### config.mk
export PLATFORM = asap7
export DESIGN_NAME = rx_packet_packer_flat
export DESIGN_NICKNAME = d
export VERILOG_FILES = /design/src/rtl/rx_pkt_pkg.sv /design/src/rtl/rx_packet_packer_if.sv /design/src/rtl/rx_word_fifo.sv /design/src/rtl/rx_packet_packer.sv /design/src/flat_wrapper.sv
export SDC_FILE = /design/constraint.sdc
export NUM_CORES = 1
export LEC_CHECK = 0
export BUFFER_PORTS_ARGS = -buffer_cell BUFx2_ASAP7_75t_R
export CORE_MARGIN = 1
export CORE_UTILIZATION = 55
export CORNER = BC
export CTS_CLUSTER_DIAMETER = 30
export DETAILED_ROUTE_END_ITERATION = 16
export PLACE_DENSITY = 0.74
export SYNTH_ARGS = -nofsm -noshare
export SYNTH_HDL_FRONTEND = slang
export SYNTH_SLANG_ARGS = --single-unit
### constraint.sdc
# times in ps, capacitances in fF
create_clock -name clk -period 610 [get_ports clk]
set_input_delay 91.5 -clock clk [delete_from_list [all_inputs] [get_ports clk]]
set_output_delay 91.5 -clock clk [all_outputs]
set_load 2 [all_outputs]
### src/rtl/rx_pkt_pkg.sv
// Shared definitions for the receive packet packer: FSM encoding,
// default sizing and the saturating length helper.
package rx_pkt_pkg;

  typedef enum logic [2:0] {
    ST_IDLE     = 3'd0,
    ST_WAIT_SOF = 3'd1,
    ST_RECEIVE  = 3'd2,
    ST_DRAIN    = 3'd3,
    ST_COMPLETE = 3'd4
  } state_t;

  localparam int              FIFO_DEPTH_DEF = 8;
  localparam int              LEN_W          = 11;
  localparam int              WORD_W         = 16;
  localparam logic [LEN_W-1:0] MAX_LEN_DEF   = 11'd1518;

  // Frame byte count sticks at all-ones instead of wrapping.
  function automatic logic [LEN_W-1:0] len_sat_inc(input logic [LEN_W-1:0] len);
    return (len == {LEN_W{1'b1}}) ? len : len + 11'd1;
  endfunction

endpackage

### src/rtl/rx_packet_packer_if.sv
// MAC byte stream, consumer handshake and packed-word outputs of the packer.
interface rx_packet_packer_if;
  import rx_pkt_pkg::*;

  logic [7:0]        mac_rx_data_in;
  logic              mac_rx_valid_in;
  logic              mac_rx_sof_in;
  logic              mac_rx_eof_in;
  logic              rx_req_in;
  logic              test_pop_block;
  logic [WORD_W-1:0] rx_packet_data_out;
  logic              rx_packet_data_rdy_out;
  logic              rx_packet_complete_out;
  logic [LEN_W-1:0]  rx_packet_length_out;
  logic              rx_overflow_out;

  // Source side: MAC model plus consumer request.
  modport master (
    output mac_rx_data_in, mac_rx_valid_in, mac_rx_sof_in, mac_rx_eof_in,
    output rx_req_in, test_pop_block,
    input  rx_packet_data_out, rx_packet_data_rdy_out, rx_packet_complete_out,
    input  rx_packet_length_out, rx_overflow_out
  );

  // Packer side.
  modport slave (
    input  mac_rx_data_in, mac_rx_valid_in, mac_rx_sof_in, mac_rx_eof_in,
    input  rx_req_in, test_pop_block,
    output rx_packet_data_out, rx_packet_data_rdy_out, rx_packet_complete_out,
    output rx_packet_length_out, rx_overflow_out
  );

endinterface

### src/rtl/rx_word_fifo.sv
// Synchronous 16-bit word FIFO with full/empty flags and a flush that
// empties it in one cycle. Push while full is accepted only with a pop.
module rx_word_fifo
  import rx_pkt_pkg::*;
#(
  parameter int FIFO_DEPTH = FIFO_DEPTH_DEF
) (
  input  logic              clk,
  input  logic              rst_n,
  input  logic              flush,
  input  logic              push,
  input  logic [WORD_W-1:0] wdata,
  input  logic              pop,
  output logic [WORD_W-1:0] rdata,
  output logic              full,
  output logic              empty
);

  localparam int AW = $clog2(FIFO_DEPTH);

  logic [WORD_W-1:0] mem [FIFO_DEPTH];
  logic [AW:0]       wr_ptr;
  logic [AW:0]       rd_ptr;
  logic              wr_en;
  logic              rd_en;

  assign empty = (wr_ptr == rd_ptr);
  assign full  = (wr_ptr[AW] != rd_ptr[AW]) && (wr_ptr[AW-1:0] == rd_ptr[AW-1:0]);
  assign wr_en = push && (!full || pop) && !flush;
  assign rd_en = pop && !empty && !flush;
  assign rdata = mem[rd_ptr[AW-1:0]];

  // Storage array; contents are don't-care while the pointers say empty.
  always_ff @(posedge clk) begin
    if (wr_en) mem[wr_ptr[AW-1:0]] <= wdata;
  end

  // Read/write pointers with an extra wrap bit to tell full from empty.
  always_ff @(posedge clk or negedge rst_n) begin
    if (!rst_n) begin
      wr_ptr <= '0;
      rd_ptr <= '0;
    end else if (flush) begin
      wr_ptr <= '0;
      rd_ptr <= '0;
    end else begin
      if (wr_en) wr_ptr <= wr_ptr + {{AW{1'b0}}, 1'b1};
      if (rd_en) rd_ptr <= rd_ptr + {{AW{1'b0}}, 1'b1};
    end
  end

endmodule

### src/rtl/rx_packet_packer.sv
// Packs a MAC byte stream into big-endian 16-bit words for a consumer
// that requests one packet at a time, reporting length and overflow.
module rx_packet_packer
  import rx_pkt_pkg::*;
#(
  parameter int               FIFO_DEPTH = FIFO_DEPTH_DEF,
  parameter logic [LEN_W-1:0] MAX_LEN    = MAX_LEN_DEF
) (
  input  logic               clk,
  input  logic               rst_n,
  rx_packet_packer_if.slave  bus
);

  state_t            state;
  logic [7:0]        hi_byte_p0;
  logic              odd_p0;
  logic              push_vld_p0;
  logic [WORD_W-1:0] push_word_p0;
  logic [LEN_W-1:0]  length;
  logic [LEN_W-1:0]  len_nxt;
  logic              overflow;
  logic              complete;
  logic [WORD_W-1:0] data_p1;
  logic              vld_p1;

  logic [WORD_W-1:0] fifo_rdata;
  logic              fifo_full;
  logic              fifo_empty;
  logic              abort;
  logic              pop;
  logic              drop;

  // Consumer withdrawing its request while a packet is in flight abandons it.
  assign abort   = (state == ST_WAIT_SOF || state == ST_RECEIVE || state == ST_DRAIN)
                   && !bus.rx_req_in;
  assign pop     = !fifo_empty && (state == ST_RECEIVE || state == ST_DRAIN)
                   && bus.rx_req_in && !bus.test_pop_block;
  assign drop    = push_vld_p0 && fifo_full && !pop && !abort;
  assign len_nxt = len_sat_inc(length);

  rx_word_fifo #(.FIFO_DEPTH(FIFO_DEPTH)) u_fifo (
    .clk   (clk),
    .rst_n (rst_n),
    .flush (abort),
    .push  (push_vld_p0),
    .wdata (push_word_p0),
    .pop   (pop),
    .rdata (fifo_rdata),
    .full  (fifo_full),
    .empty (fifo_empty)
  );

  // Packet FSM: byte pairing, length/overflow tracking, completion strobe.
  always_ff @(posedge clk or negedge rst_n) begin
    if (!rst_n) begin
      state        <= ST_IDLE;
      hi_byte_p0   <= '0;
      odd_p0       <= 1'b0;
      push_vld_p0  <= 1'b0;
      push_word_p0 <= '0;
      length       <= '0;
      overflow     <= 1'b0;
      complete     <= 1'b0;
    end else begin
      push_vld_p0 <= 1'b0;
      complete    <= 1'b0;
      if (drop) overflow <= 1'b1;
      unique case (state)
        ST_IDLE: begin
          odd_p0 <= 1'b0;
          if (bus.rx_req_in) state <= ST_WAIT_SOF;
        end
        ST_WAIT_SOF: begin
          if (!bus.rx_req_in) begin
            state <= ST_IDLE;
          end else if (bus.mac_rx_valid_in && bus.mac_rx_sof_in) begin
            length   <= 11'd1;
            overflow <= 1'b0;
            if (bus.mac_rx_eof_in) begin
              push_vld_p0  <= 1'b1;
              push_word_p0 <= {bus.mac_rx_data_in, 8'h00};
              odd_p0       <= 1'b0;
              state        <= ST_DRAIN;
            end else begin
              hi_byte_p0 <= bus.mac_rx_data_in;
              odd_p0     <= 1'b1;
              state      <= ST_RECEIVE;
            end
          end
        end
        ST_RECEIVE: begin
          if (!bus.rx_req_in) begin
            odd_p0 <= 1'b0;
            state  <= ST_IDLE;
          end else if (bus.mac_rx_valid_in) begin
            length <= len_nxt;
            if (len_nxt > MAX_LEN) overflow <= 1'b1;
            if (odd_p0) begin
              push_vld_p0  <= 1'b1;
              push_word_p0 <= {hi_byte_p0, bus.mac_rx_data_in};
              odd_p0       <= 1'b0;
            end else if (bus.mac_rx_eof_in) begin
              push_vld_p0  <= 1'b1;
              push_word_p0 <= {bus.mac_rx_data_in, 8'h00};
            end else begin
              hi_byte_p0 <= bus.mac_rx_data_in;
              odd_p0     <= 1'b1;
            end
            if (bus.mac_rx_eof_in) begin
              odd_p0 <= 1'b0;
              state  <= ST_DRAIN;
            end
          end
        end
        ST_DRAIN: begin
          if (!bus.rx_req_in) begin
            state <= ST_IDLE;
          end else if (fifo_empty && !push_vld_p0) begin
            complete <= 1'b1;
            state    <= ST_COMPLETE;
          end
        end
        ST_COMPLETE: begin
          state <= ST_IDLE;
        end
        default: begin
          state <= ST_IDLE;
        end
      endcase
    end
  end

  // Output register: popped word appears the cycle after the pop, zero otherwise.
  always_ff @(posedge clk or negedge rst_n) begin
    if (!rst_n) begin
      data_p1 <= '0;
      vld_p1  <= 1'b0;
    end else begin
      vld_p1  <= pop;
      data_p1 <= pop ? fifo_rdata : '0;
    end
  end

  assign bus.rx_packet_data_out     = data_p1;
  assign bus.rx_packet_data_rdy_out = vld_p1;
  assign bus.rx_packet_complete_out = complete;
  assign bus.rx_packet_length_out   = length;
  assign bus.rx_overflow_out        = overflow;

endmodule

### src/flat_wrapper.sv
// flat-port wrapper written by rule: the top's interface ports become plain ports
module rx_packet_packer_flat import rx_pkt_pkg::*;
#(
  parameter int               FIFO_DEPTH = FIFO_DEPTH_DEF,
  parameter logic [LEN_W-1:0] MAX_LEN    = MAX_LEN_DEF
)
  (clk, rst_n, bus_mac_rx_data_in, bus_mac_rx_valid_in, bus_mac_rx_sof_in, bus_mac_rx_eof_in, bus_rx_req_in, bus_test_pop_block, bus_rx_packet_data_out, bus_rx_packet_data_rdy_out, bus_rx_packet_complete_out, bus_rx_packet_length_out, bus_rx_overflow_out);
  rx_packet_packer_if bus_i ();
  input  logic clk;
  input  logic rst_n;
  input wire logic [$bits(bus_i.mac_rx_data_in)-1:0] bus_mac_rx_data_in;
  input wire logic [$bits(bus_i.mac_rx_valid_in)-1:0] bus_mac_rx_valid_in;
  input wire logic [$bits(bus_i.mac_rx_sof_in)-1:0] bus_mac_rx_sof_in;
  input wire logic [$bits(bus_i.mac_rx_eof_in)-1:0] bus_mac_rx_eof_in;
  input wire logic [$bits(bus_i.rx_req_in)-1:0] bus_rx_req_in;
  input wire logic [$bits(bus_i.test_pop_block)-1:0] bus_test_pop_block;
  output wire logic [$bits(bus_i.rx_packet_data_out)-1:0] bus_rx_packet_data_out;
  output wire logic [$bits(bus_i.rx_packet_data_rdy_out)-1:0] bus_rx_packet_data_rdy_out;
  output wire logic [$bits(bus_i.rx_packet_complete_out)-1:0] bus_rx_packet_complete_out;
  output wire logic [$bits(bus_i.rx_packet_length_out)-1:0] bus_rx_packet_length_out;
  output wire logic [$bits(bus_i.rx_overflow_out)-1:0] bus_rx_overflow_out;
  assign bus_i.mac_rx_data_in = bus_mac_rx_data_in;
  assign bus_i.mac_rx_valid_in = bus_mac_rx_valid_in;
  assign bus_i.mac_rx_sof_in = bus_mac_rx_sof_in;
  assign bus_i.mac_rx_eof_in = bus_mac_rx_eof_in;
  assign bus_i.rx_req_in = bus_rx_req_in;
  assign bus_i.test_pop_block = bus_test_pop_block;
  assign bus_rx_packet_data_out = bus_i.rx_packet_data_out;
  assign bus_rx_packet_data_rdy_out = bus_i.rx_packet_data_rdy_out;
  assign bus_rx_packet_complete_out = bus_i.rx_packet_complete_out;
  assign bus_rx_packet_length_out = bus_i.rx_packet_length_out;
  assign bus_rx_overflow_out = bus_i.rx_overflow_out;
  rx_packet_packer #(.FIFO_DEPTH(FIFO_DEPTH), .MAX_LEN(MAX_LEN)) u_core (.clk(clk), .rst_n(rst_n), .bus(bus_i));
endmodule
# After elaboration in Yosys (flattened, before gate mapping)
# Memory sizes are Yosys's and may differ from the RTL's.
# Cells that the tools add are included.
# word_totals
ff_bits	67
latch_bits	0
ramBits	128
rom_bits	0
input_bits	15
output_inout_bits	30
word_cells	130
memories	1
# memory_table
name	depth	word_bits	rd	rd_ports_with_merged_regs	write_ports	line	source
u_core.u_fifo.mem	8	16	1	0	1	rx_word_fifo.sv:21	logic [WORD_W-1:0] mem [FIFO_DEPTH];
# op_classes
n_addsub	3
multipliers	0
n_div	0
magnitude_cmp	1
eq_ne	17
shift	0
muxes	62
bitwise	0
reduce_logical	34
# op_table
cell	n
16-bit 2-to-1 mux	7
11-bit 2-to-1 mux	5
8-bit 2-to-1 mux	6
16-bit one-hot mux with 2 select lines	1
1-bit 2-to-1 mux	25
3-bit 2-to-1 mux	8
11-bit one-hot mux with 2 select lines	1
4-bit 2-to-1 mux	4
8-bit one-hot mux with 2 select lines	1
1-bit logical AND	14
2-bit inequality test, second input constant	6
3-bit inequality test, second input constant	4
3-bit one-hot mux with 4 select lines	1
11-bit by 1-bit adder with 11-bit output, second input constant	1
11-bit == test, second input constant	1
11-bit greater-than comparator, second input constant	1
5-bit AND reduction	2
4-bit by 1-bit adder with 4-bit output, second input constant	2
1-bit logical NOT	7
3-bit by 2-bit == test with 1-bit output, second input constant	2
6-bit AND reduction	1
2-bit nonzero test	3
4-bit == test	1
1-bit logical OR	4
other kinds (8)	9

# Longest topological paths before layout
# Gate-level depths: netlist (run 1).
# logic_depth
word_depth	13
mapped_depth	9
ltp_nobuf	5

# Modules after synthesis
# From an unflattened synthesis (run 1), not the netlist that was laid out.
# unflattened
cells_unflattened	1100
hier_area_um2	146.150
# by_module_without_submodules
mod	instances	cells_per_inst	area_per_inst_um2	seq_area_each_um2
rx_word_fifo	1	793	102.352	40.357
rx_packet_packer	1	307	43.798	22.366

# Worst setup path before layout (run 1)
# Ideal clock, no wire load.
# synth_timing
path_type	input port to flip-flop
from	input bus_rx_req_in
to	memory u_core.u_fifo.mem[2][10]
setup_time_ps	15.2
arrival_time_ps	229.5
t_required_ps	594.8
slack_ps	365.3
cell_stages	8
path_buffers	3
path_cell_list	AND2x4 > AO21x1 > BUFx3 > OAI21x1 > OR4x1 > BUFx6f > BUFx12f > AOI21x1
# synth_via
elab_chain_cells	7
# synth_rtl
element	line	source
start: declaration	flat_wrapper.sv:15	input wire logic [$bits(bus_i.rx_req_in)-1:0] bus_rx_req_in;
1-bit logical AND (2 in a row)	rx_packet_packer.sv:37	&& bus.rx_req_in && !bus.test_pop_block;
1-bit logical OR	rx_word_fifo.sv:29	assign wr_en = push && (!full || pop) && !flush;
1-bit logical AND	rx_word_fifo.sv:29	
1-bit logical AND *	rx_word_fifo.sv:29	
1-bit 2-to-1 mux *	rx_word_fifo.sv:35	if (wr_en) mem[wr_ptr[AW-1:0]] <= wdata;
1-bit 2-to-1 mux (not written as such) *	rx_word_fifo.sv:35	
end: declaration	rx_word_fifo.sv:21	
# Every way passes the cells marked *; elsewhere a longest branch is shown, timed or not.

# Worst setup path in the final report (run 1)
# layout_timing
from	register u_core.u_fifo.rd_ptr[1]
to	register u_core.data_p1[5], in the netlist u_core.bus.rx_packet_data_out[5]
# layout_via
elab_chain_cells	6
# layout_rtl
element	line	source
start: declaration	rx_word_fifo.sv:23	logic [AW:0] rd_ptr;
start signal: assignment	rx_word_fifo.sv:48	if (rd_en) rd_ptr <= rd_ptr + {{AW{1'b0}}, 1'b1};
4-bit == test	rx_word_fifo.sv:27	assign empty = (wr_ptr == rd_ptr);
1-bit logical NOT	rx_packet_packer.sv:36	assign pop = !fifo_empty && (state == ST_RECEIVE || state == ST_DRAIN)
1-bit logical AND	rx_packet_packer.sv:36	
1-bit logical AND (2 in a row)	rx_packet_packer.sv:37	
16-bit 2-to-1 mux *	rx_packet_packer.sv:140	data_p1 <= pop ? fifo_rdata : '0;
end signal: assignment	rx_packet_packer.sv:140	
end: declaration	rx_packet_packer.sv:23	logic [WORD_W-1:0] data_p1;
# Marks and branches as above.
# A chain may end at the register's enable or synchronous reset.

==> flow_summary.toml, run 1 <==
[cts]
hold_buffers = 0
tritoncts = "done"
numCtsBuffers = 17
cts-htree-levels = 4
cts_root_buf = "BUFx4"
clkTransAtPathRegs_ps = 15
clock_path_buffers = 2
post-cts-setup-buffers = 0
clock_latency_ps = 65
ctsResizeCount = 0
cts.sinks = 195

[drt]
wl_per_cell_um = 2.039
routed-wl-m3_um = 1242
drtIter0Drc = 248
wirelength_um = 2451
vias_per_cell = 7.142
vias = 8585
drc = 0
dr_wl_m4_um = 183
dr.pass1.iters = 4
wl_m2_um = 993
final_antenna_net_count = 0

[worst_setup_path]
cp_max_fo = 33
path_class = "reg -> reg"
crit_required_ps = 668
end_kind = "flip-flop"
cp.arrival_ps = 378
crit_path_start_kind = "flip-flop"

[timing]
final.setup.tns_ps = 0
slew-limit-headroom_pct = 25.45
setup_viol = 0
finalClockSkew_ps = 5.681
worstMarginPinSlew_ps = 238.6
fin_crit_sh_pct = 52.40
rsz0062_at_grt = "false"
layout_min_cycle_time_ps = 319.6
final_max_slew_viol_count = 0
finalHoldViolCount = 0
max_freq_mhz = 3129

[synth]
synth_cell_types = 40
synth_comb_area_leader = "compound AO/OA/AOI/OAI gates"
synth-seq-cells = 195
avgSynthCellArea_um2 = 0.1354
synthAdderAreaFrac_pct = 0
ys_warn_count = 1
synth-simple-area-share_pct = 18.63
async_flop_share_pct = 34.36
syn_area_um2 = 139.2
synth-compound-area-share_pct = 25.43
synth_flop_cell = "DFFHQNx1"
ys_seq_area_share_pct = 45.06
synth_xor_area_share_pct = 1.068
syn_inst = 1028

[placed_design]
routabilityCongestion = 0.5340
port_buffers = 44
place_inst = 1170
placed_cell_area_um2 = 141.0
hpwl_um = 1534

[hold_path]
hold_class = "in -> async"

[cells_and_area]
drive_gt1_share_pct = 30.02
post-route-cell-area_um2 = 147.1
nets = 1088
fin_util_pct = 59.15
layout_commonest_cell = "DFFHQNx1"
finalNonFillerCells = 1202
diodes = 0
layout_common_cells = "DFFHQNx1, INVx1, NAND2x1"
area_growth_pct = 5.656

[run_status]
status = "complete, no violations"

[floorplanning]
start_util_pct = 55.99
rows = 58
ioPinCount = 45
die_w_um = 17.91
die_h_um = 17.91
coreArea_um2 = 248.6
die-area_um2 = 320.7

[pwr]
p_total_mw = 1.331
peakVddDrop_uv = 2686
static-leakage-power_nw = 93.87
powerDensity_mw_per_mm2 = 9052

[grt]
grt_pass1_vias = 7692
grt.overflow.total = 0
grt_first_pass_wirelength_um = 3858
track_usage_pct = 9.347
grt_max_degree = 132

[job]
maxCapViolations = 0
## flip-flops by register name, summed over array words and instances, names as in the netlist
name and flops:
u_core.bus.rx_overflow_out 1, u_core.odd_p0 1, u_core.u_fifo.mem 128, u_core.push_word_p0 16, u_core.bus.rx_packet_data_rdy_out 1, u_core.bus.rx_packet_data_out 16
u_core.bus.rx_packet_length_out 11, u_core.hi_byte_p0 8, u_core.state 3, u_core.u_fifo.rd_ptr 4, u_core.bus.rx_packet_complete_out 1, u_core.push_vld_p0 1
u_core.u_fifo.wr_ptr 4
## where the power goes
group	total, mW	switching, mW	internal, mW	leakage [nW]
clock	0.434	0.192	0.242	5.51
sequential	0.644	0.0915	0.553	25.5
combinational	0.254	0.120	0.134	62.9
total	1.33	0.403	0.928	93.9
## kinds of logic (layout without fill, tap and decap cells)
kind of cell | after synthesis | after routing
xor gates and xnor gates | 9 | 9
DFF | 195 | 195
buffers and inverters | 214 | 206
other | 1 | 67
AOI/OAI and AO/OA | 319 | 319
and+or+nand+nor | 290 | 290
## final timing paths
path | startpoint | to | slack (ps) | cells past startpoint
min | rst_n | u_core.bus.rx_packet_data_out[1]$_DFF_PN0_ | 25 | 1
max in group asynchronous | rst_n | u_core.push_word_p0[8]$_DFFE_PN0P_ | 489 | 2
max | u_core.u_fifo.rd_ptr[1]$_DFFE_PN0P_ | u_core.bus.rx_packet_data_out[5]$_DFF_PN0_ | 290 | 5
min reg2reg | u_core.u_fifo.mem[4][9]$_DFFE_PP_ | u_core.u_fifo.mem[4][9]$_DFFE_PP_ | 37 | 1
min in group clk | u_core.u_fifo.mem[4][9]$_DFFE_PP_ | u_core.u_fifo.mem[4][9]$_DFFE_PP_ | 37 | 1
max reg2reg | u_core.u_fifo.rd_ptr[1]$_DFFE_PN0P_ | u_core.bus.rx_packet_data_out[5]$_DFF_PN0_ | 290 | 5
## cell type report
type                    instances  area, µm²
multi-input cells             618      62.83
well taps                     116      3.383
flip-flops and latches        195      62.72
repair buffers                 47      3.528
tie cells                      67      2.931
clock inverters                 9      1.108
clock buffers                  23      5.001
inverters                     127      5.570
fillers                      1281      101.6
## cell usage after synthesis (8+ instances only)
cell type | count | area share (%)
AND3x1 | 23 | 1.4
AND2x2 | 74 | 4.7
AOI22x1 | 9 | 0.94
BUFx3 | 15 | 0.94
NOR2x1 | 27 | 1.7
OA211x2 | 75 | 6.3
AOI21x1 | 76 | 6.4
AO32x1 | 8 | 0.67
OR3x1 | 29 | 1.8
BUFx2 | 57 | 3.0
BUFx6f | 8 | 0.84
NAND2x1 | 118 | 7.4
DFFHQNx1 | 128 | 27
AO22x1 | 8 | 0.75
AO21x1 | 44 | 2.8
DFFASRHQNx1 | 67 | 18
OAI21x1 | 12 | 1.0
OA21x2 | 81 | 5.9
INVx1 | 126 | 4.0
## metrics by stage
step,hold slack [ps],setup slack [ps]
finish,25.07,290.4
global route,24.88,283.7
CTS,27.61,297.5
detailed placement,37.16,287.6
global placement,36.98,289.1
floorplan,35.45,365.3
## routing by layer
layer / GRT usage, % / vias to the layer above / part of all wire [%]
M7: 0 / - / 0
M6: 0 / 0 / 0
M5: 1.510 / 0 / 1.3
M4: 2.374 / 37 / 7.5
M3: 19.29 / 377 / 51
M2: 22.41 / 4763 / 41
M1: - / 3408 / -
## critical path: stages (launching register included)
cell and delay, ps:
DFFASRHQNx1 79, BUFx3 39, INVx1 71, OA211x2 62
OR3x1 21, OA211x2 26
Power figures use the tool's default switching activity.
==> run 2: changes to the inputs <==
==> constraint.sdc (replaced) <==
# times in ps, capacitances in fF
create_clock -name clk -period 300 [get_ports clk]
set_input_delay 45 -clock clk [delete_from_list [all_inputs] [get_ports clk]]
set_output_delay 45 -clock clk [all_outputs]
set_load 2 [all_outputs]
==> flow_summary.toml, run 2 (synthesis results as in run 1) <==
[run_status]
status = "complete, no violations"

[timing]
layout_min_cycle_time_ps = 288.9
setup_viol = 0
slew-limit-headroom_pct = 6.903
finalClockSkew_ps = 4.023
worstMarginPinSlew_ps = 297.9
rsz0062_at_grt = "false"
fin_crit_sh_pct = 96.29
max_freq_mhz = 3462
final.setup.tns_ps = 0
finalHoldViolCount = 0
final_max_slew_viol_count = 0

[cts]
clock_latency_ps = 64
numCtsBuffers = 17
cts-htree-levels = 4
cts.sinks = 195
hold_buffers = 8
cts_root_buf = "BUFx4"
tritoncts = "done"
clkTransAtPathRegs_ps = 15
clock_path_buffers = 2
ctsResizeCount = 0
post-cts-setup-buffers = 0

[drt]
final_antenna_net_count = 0
dr.pass1.iters = 4
drc = 0
vias_per_cell = 7.236
vias = 8871
wirelength_um = 2520
wl_per_cell_um = 2.055
drtIter0Drc = 200

[cells_and_area]
area_growth_pct = 6.673
finalNonFillerCells = 1226
largest_reg_flops = 128
drive_gt1_share_pct = 31.53
diodes = 0
layout_commonest_cell = "DFFHQNx1"
nets = 1112
layout_common_cells = "DFFHQNx1, INVx1, NAND2x1"

[pwr]
clkPwrFrac_pct = 30.9
p_total_mw = 2.668
p_sw_share_pct = 29.89
comb_power_share_pct = 20.3
power_switching_mw = 0.7975
peakVddDrop_uv = 5184
p_int_mw = 1.870
p_seq_share_pct = 48.7
static-leakage-power_nw = 96.05
powerDensity_mw_per_mm2 = 17970

[job]
maxCapViolations = 0

[worst_setup_path]
reg2reg_depth = 4
crit_required_ps = 357
crit_end = "u_core.bus.rx_packet_data_out[12]$_DFF_PN0_"
cp_max_fo = 131
r2r_setup_slack_ps = 11
timing.rr.end = "u_core.bus.rx_packet_data_out[12]$_DFF_PN0_"
crit_start = "u_core.u_fifo.rd_ptr[0]$_DFFE_PN0P_"
path_class = "reg -> reg"
end_kind = "flip-flop"
cp.arrival_ps = 346
crit_path_start_kind = "flip-flop"
reg2reg_from = "u_core.u_fifo.rd_ptr[0]$_DFFE_PN0P_"

[placed_design]
hpwl_um = 1626
place_inst = 1186
routabilityCongestion = 0.5587
port_buffers = 44

[floorplanning]
die-area_um2 = 320.7
rows = 58
coreArea_um2 = 248.6
die_w_um = 17.91
ioPinCount = 45
start_util_pct = 55.99
die_h_um = 17.91

[hold_path]
hold_class = "in -> async"

[grt]
grt_first_pass_wirelength_um = 4013
grt_pass1_vias = 8002
grt_max_degree = 132
grt.overflow.total = 0
track_usage_pct = 9.686
==> run 2: changes by cell type in the layout (fill, tap and decap cells not counted), sizes merged <==
| cell | previous run | this run |
|---|---|---|
| CKINVDC | 1 | 0 |
| BUF | 70 | 98 |
| INV | 135 | 132 |
==> run 2: metal layers <==
layer	global-route usage (%)	vias to the layer above	routed length, µm	share of wire (%)
M7	0	-	0	0
M6	0	0	0	0
M5	2.240	0	49	1.9
M4	1.997	48	191	7.6
M3	20.10	416	1281	51
M2	22.89	4949	998	40
M1	-	3458	-	-
==> run 2: layout make-up <==
class / instances / area, µm²
Timing Repair Buffer: 71 / 5.628
Fill cell: 1327 / 100.1
Inverter: 127 / 5.570
Multi-Input combinational cell: 618 / 62.83
Clock inverter: 5 / 0.4228
Sequential cell: 195 / 62.72
Tap cell: 116 / 3.383
Clock buffer: 27 / 5.001
Tie cell: 67 / 2.931
==> run 2: worst max-delay path, cell delays in order (launching register included) <==
cell	delay (ps)
DFFASRHQNx1	51
BUFx6f	29
OA211x2	66
OR3x1	21
OA211x2	26
==> run 2: worst min-delay path by stage <==
stage,end,cells after the start
floorplan,u_core.bus.rx_overflow_out$_DFF_PN0_,0
global route,u_core.push_word_p0[3]$_DFFE_PN0P_,3
global placement,u_core.u_fifo.mem[4][9]$_DFFE_PP_,1
CTS,u_core.push_word_p0[3]$_DFFE_PN0P_,3
detailed placement,u_core.u_fifo.mem[4][9]$_DFFE_PP_,1
finish,u_core.bus.rx_packet_data_out[13]$_DFF_PN0_,2
==> run 2: metrics by stage <==
stage	setup slack, ps	hold WS [ps]	area [µm²]	util [%]
2_1_floorplan	85.16	28.10	142.1	-
3_3_place_gp	45.32	36.37	142.5	57.31
6_report	11.12	6.604	148.5	59.72
5_1_grt	26.54	4.185	148.5	59.72
3_5_place_dp	40.18	36.57	142.5	57.31
4_1_cts	36.12	6.785	148.5	59.72
==> run 2: power by group through the flow <==
stage | clock, mW | sequential [mW] | combinational, mW
5_1_grt | 0.856 | 1.31 | 0.568
4_1_cts | 0.828 | 1.30 | 0.539
2_1_floorplan | 0 | 1.24 | 0.547
6_report | 0.825 | 1.30 | 0.543
3_3_place_gp | 0 | 1.33 | 0.530
3_5_place_dp | 0 | 1.33 | 0.535
==> run 3: changes to the inputs <==
--- a/config.mk
+++ b/config.mk
@@ -6,12 +6,14 @@
 export NUM_CORES = 1
 export LEC_CHECK = 0
 export BUFFER_PORTS_ARGS = -buffer_cell BUFx2_ASAP7_75t_R
+export CELL_PAD_IN_SITES_DETAIL_PLACEMENT = 0
+export CELL_PAD_IN_SITES_GLOBAL_PLACEMENT = 1
 export CORE_MARGIN = 1
-export CORE_UTILIZATION = 55
+export CORE_UTILIZATION = 50
 export CORNER = BC
 export CTS_CLUSTER_DIAMETER = 30
 export DETAILED_ROUTE_END_ITERATION = 16
-export PLACE_DENSITY = 0.74
+export PLACE_DENSITY_LB_ADDON = 0.1
 export SYNTH_ARGS = -nofsm -noshare
 export SYNTH_HDL_FRONTEND = slang
 export SYNTH_SLANG_ARGS = --single-unit
==> flow_summary.toml, run 3 (synthesis results as in run 1) <==
[cells_and_area]
drive_gt1_share_pct = 31.53
largest_reg_flops = 128
finalNonFillerCells = 1232
diodes = 0
layout_commonest_cell = "DFFHQNx1"
layout_common_cells = "DFFHQNx1, INVx1, NAND2x1"
area_growth_pct = 7.793
nets = 1112

[grt]
grt_first_pass_wirelength_um = 4125
grt_max_degree = 132
grt.overflow.total = 0
track_usage_pct = 9.352
grt_pass1_vias = 7960

[drt]
wl_per_cell_um = 2.130
dr.pass1.iters = 4
drc = 0
drtIter0Drc = 223
final_antenna_net_count = 0
vias_per_cell = 7.153
wirelength_um = 2624
vias = 8812

[timing]
worstMarginPinSlew_ps = 273.9
fin_crit_sh_pct = 96.32
hold_ws_ps = 6.588
layout_min_cycle_time_ps = 289.0
timing.final.ws_setup_ps = 11.04
finalHoldViolCount = 0
final.setup.tns_ps = 0
final_max_slew_viol_count = 0
rsz0062_at_grt = "false"
finalClockSkew_ps = 6.667
slew-limit-headroom_pct = 14.41
setup_viol = 0
max_freq_mhz = 3461

[pwr]
powerDensity_mw_per_mm2 = 18070
static-leakage-power_nw = 97.33
p_total_mw = 2.711
peakVddDrop_uv = 7343

[floorplanning]
coreArea_um2 = 273.9
die_w_um = 18.69
start_util_pct = 50.81
die_h_um = 18.69
die-area_um2 = 349.1
rows = 61
ioPinCount = 45

[cts]
cts-htree-levels = 4
tritoncts = "done"
clock_latency_ps = 67
cts_root_buf = "BUFx4"
clock_path_buffers = 2
clkTransAtPathRegs_ps = 17
cts.sinks = 195
post-cts-setup-buffers = 0
numCtsBuffers = 17

[run_status]
status = "complete, no violations"

[placed_design]
hpwl_um = 1657
routabilityCongestion = 0.5364
dp_slack_ps = 51.22
place_inst = 1192
port_buffers = 44

[worst_setup_path]
crit_required_ps = 358
crit_path_start_kind = "flip-flop"
cp.arrival_ps = 347
reg2reg_from = "u_core.u_fifo.rd_ptr[0]$_DFFE_PN0P_"
r2r_setup_slack_ps = 11
path_class = "reg -> reg"
timing.rr.end = "u_core.bus.rx_packet_data_out[11]$_DFF_PN0_"
reg2reg_depth = 4
end_kind = "flip-flop"
cp_max_fo = 131

[job]
maxCapViolations = 0

[hold_path]
hold_class = "in -> async"
[run 3: cell types whose count changed in the layout (fill, tap and decap cells not counted), sizes merged]
| cell | previous run | this run |
|---|---|---|
| BUF | 98 | 93 |
| CKINVDC | 0 | 3 |
| INV | 132 | 134 |
[run 3: timing repair]
| action | 4_1_cts | 5_1_grt |
|---|---|---|
| endpoints found under the setup margin | 0 | 0 |
| gates resized for setup | 0 | 0 |
| hold endpoints to repair | 8 | 0 |
| hold buffers | 8 | 0 |
[run 3: power breakdown]
| part | internal (mW) | switching [mW] | total [mW] |
|---|---|---|---|
| Combinational | 0.280 | 0.254 | 0.534 |
| Sequential | 1.12 | 0.178 | 1.30 |
| Clock | 0.468 | 0.407 | 0.875 |
[run 3: cell type report]
cell class / instances / area, µm²
Multi-Input combinational cell: 618 / 62.83
Clock inverter: 10 / 1.735
Sequential cell: 195 / 62.72
Inverter: 127 / 5.570
Timing Repair Buffer: 71 / 6.036
Tie cell: 67 / 2.931
Fill cell: 1488 / 123.9
Clock buffer: 22 / 4.666
Tap cell: 122 / 3.558
[run 3: per-layer routing]
| metal | routed length, µm | global-route usage [%] | vias to the layer above |
|---|---|---|---|
| M1 | - | - | 3458 |
| M2 | 1134 | 22.62 | 5006 |
| M3 | 1300 | 19.14 | 303 |
| M4 | 151 | 2.107 | 45 |
| M5 | 37 | 1.815 | 0 |
| M6 | 0 | 0 | 0 |
| M7 | 0 | 0 | - |
[run 3: per-stage QoR]
stage | instance area [µm²] | util, %
finish | 150.0 | 54.77
CTS | 150.0 | 54.77
detailed placement | 143.1 | 52.22
floorplan | 142.1 | -
global placement | 143.1 | 52.22
global route | 150.0 | 54.77
[run 3: worst max path at each step]
stage / startpoint / endpoint / depth (start not counted)
after floorplan: u_core.state[2]$_DFFE_PN0P_ / u_core.u_fifo.mem[0][10]$_DFFE_PP_ / 8
after global placement: u_core.state[1]$_DFFE_PN0P_ / u_core.push_word_p0[6]$_DFFE_PN0P_ / 5
after detailed placement: u_core.state[1]$_DFFE_PN0P_ / u_core.push_word_p0[7]$_DFFE_PN0P_ / 5
after CTS: u_core.state[1]$_DFFE_PN0P_ / u_core.push_word_p0[7]$_DFFE_PN0P_ / 5
after global routing: u_core.state[1]$_DFFE_PN0P_ / u_core.push_word_p0[5]$_DFFE_PN0P_ / 5
final: u_core.u_fifo.rd_ptr[0]$_DFFE_PN0P_ / u_core.bus.rx_packet_data_out[11]$_DFF_PN0_ / 4
[run 3: worst max-delay path, stage by stage, from the launching register on]
cell,delay (ps)
DFFASRHQNx1,55
BUFx24,31
OA211x2,64
OR3x1,22
OA211x2,26
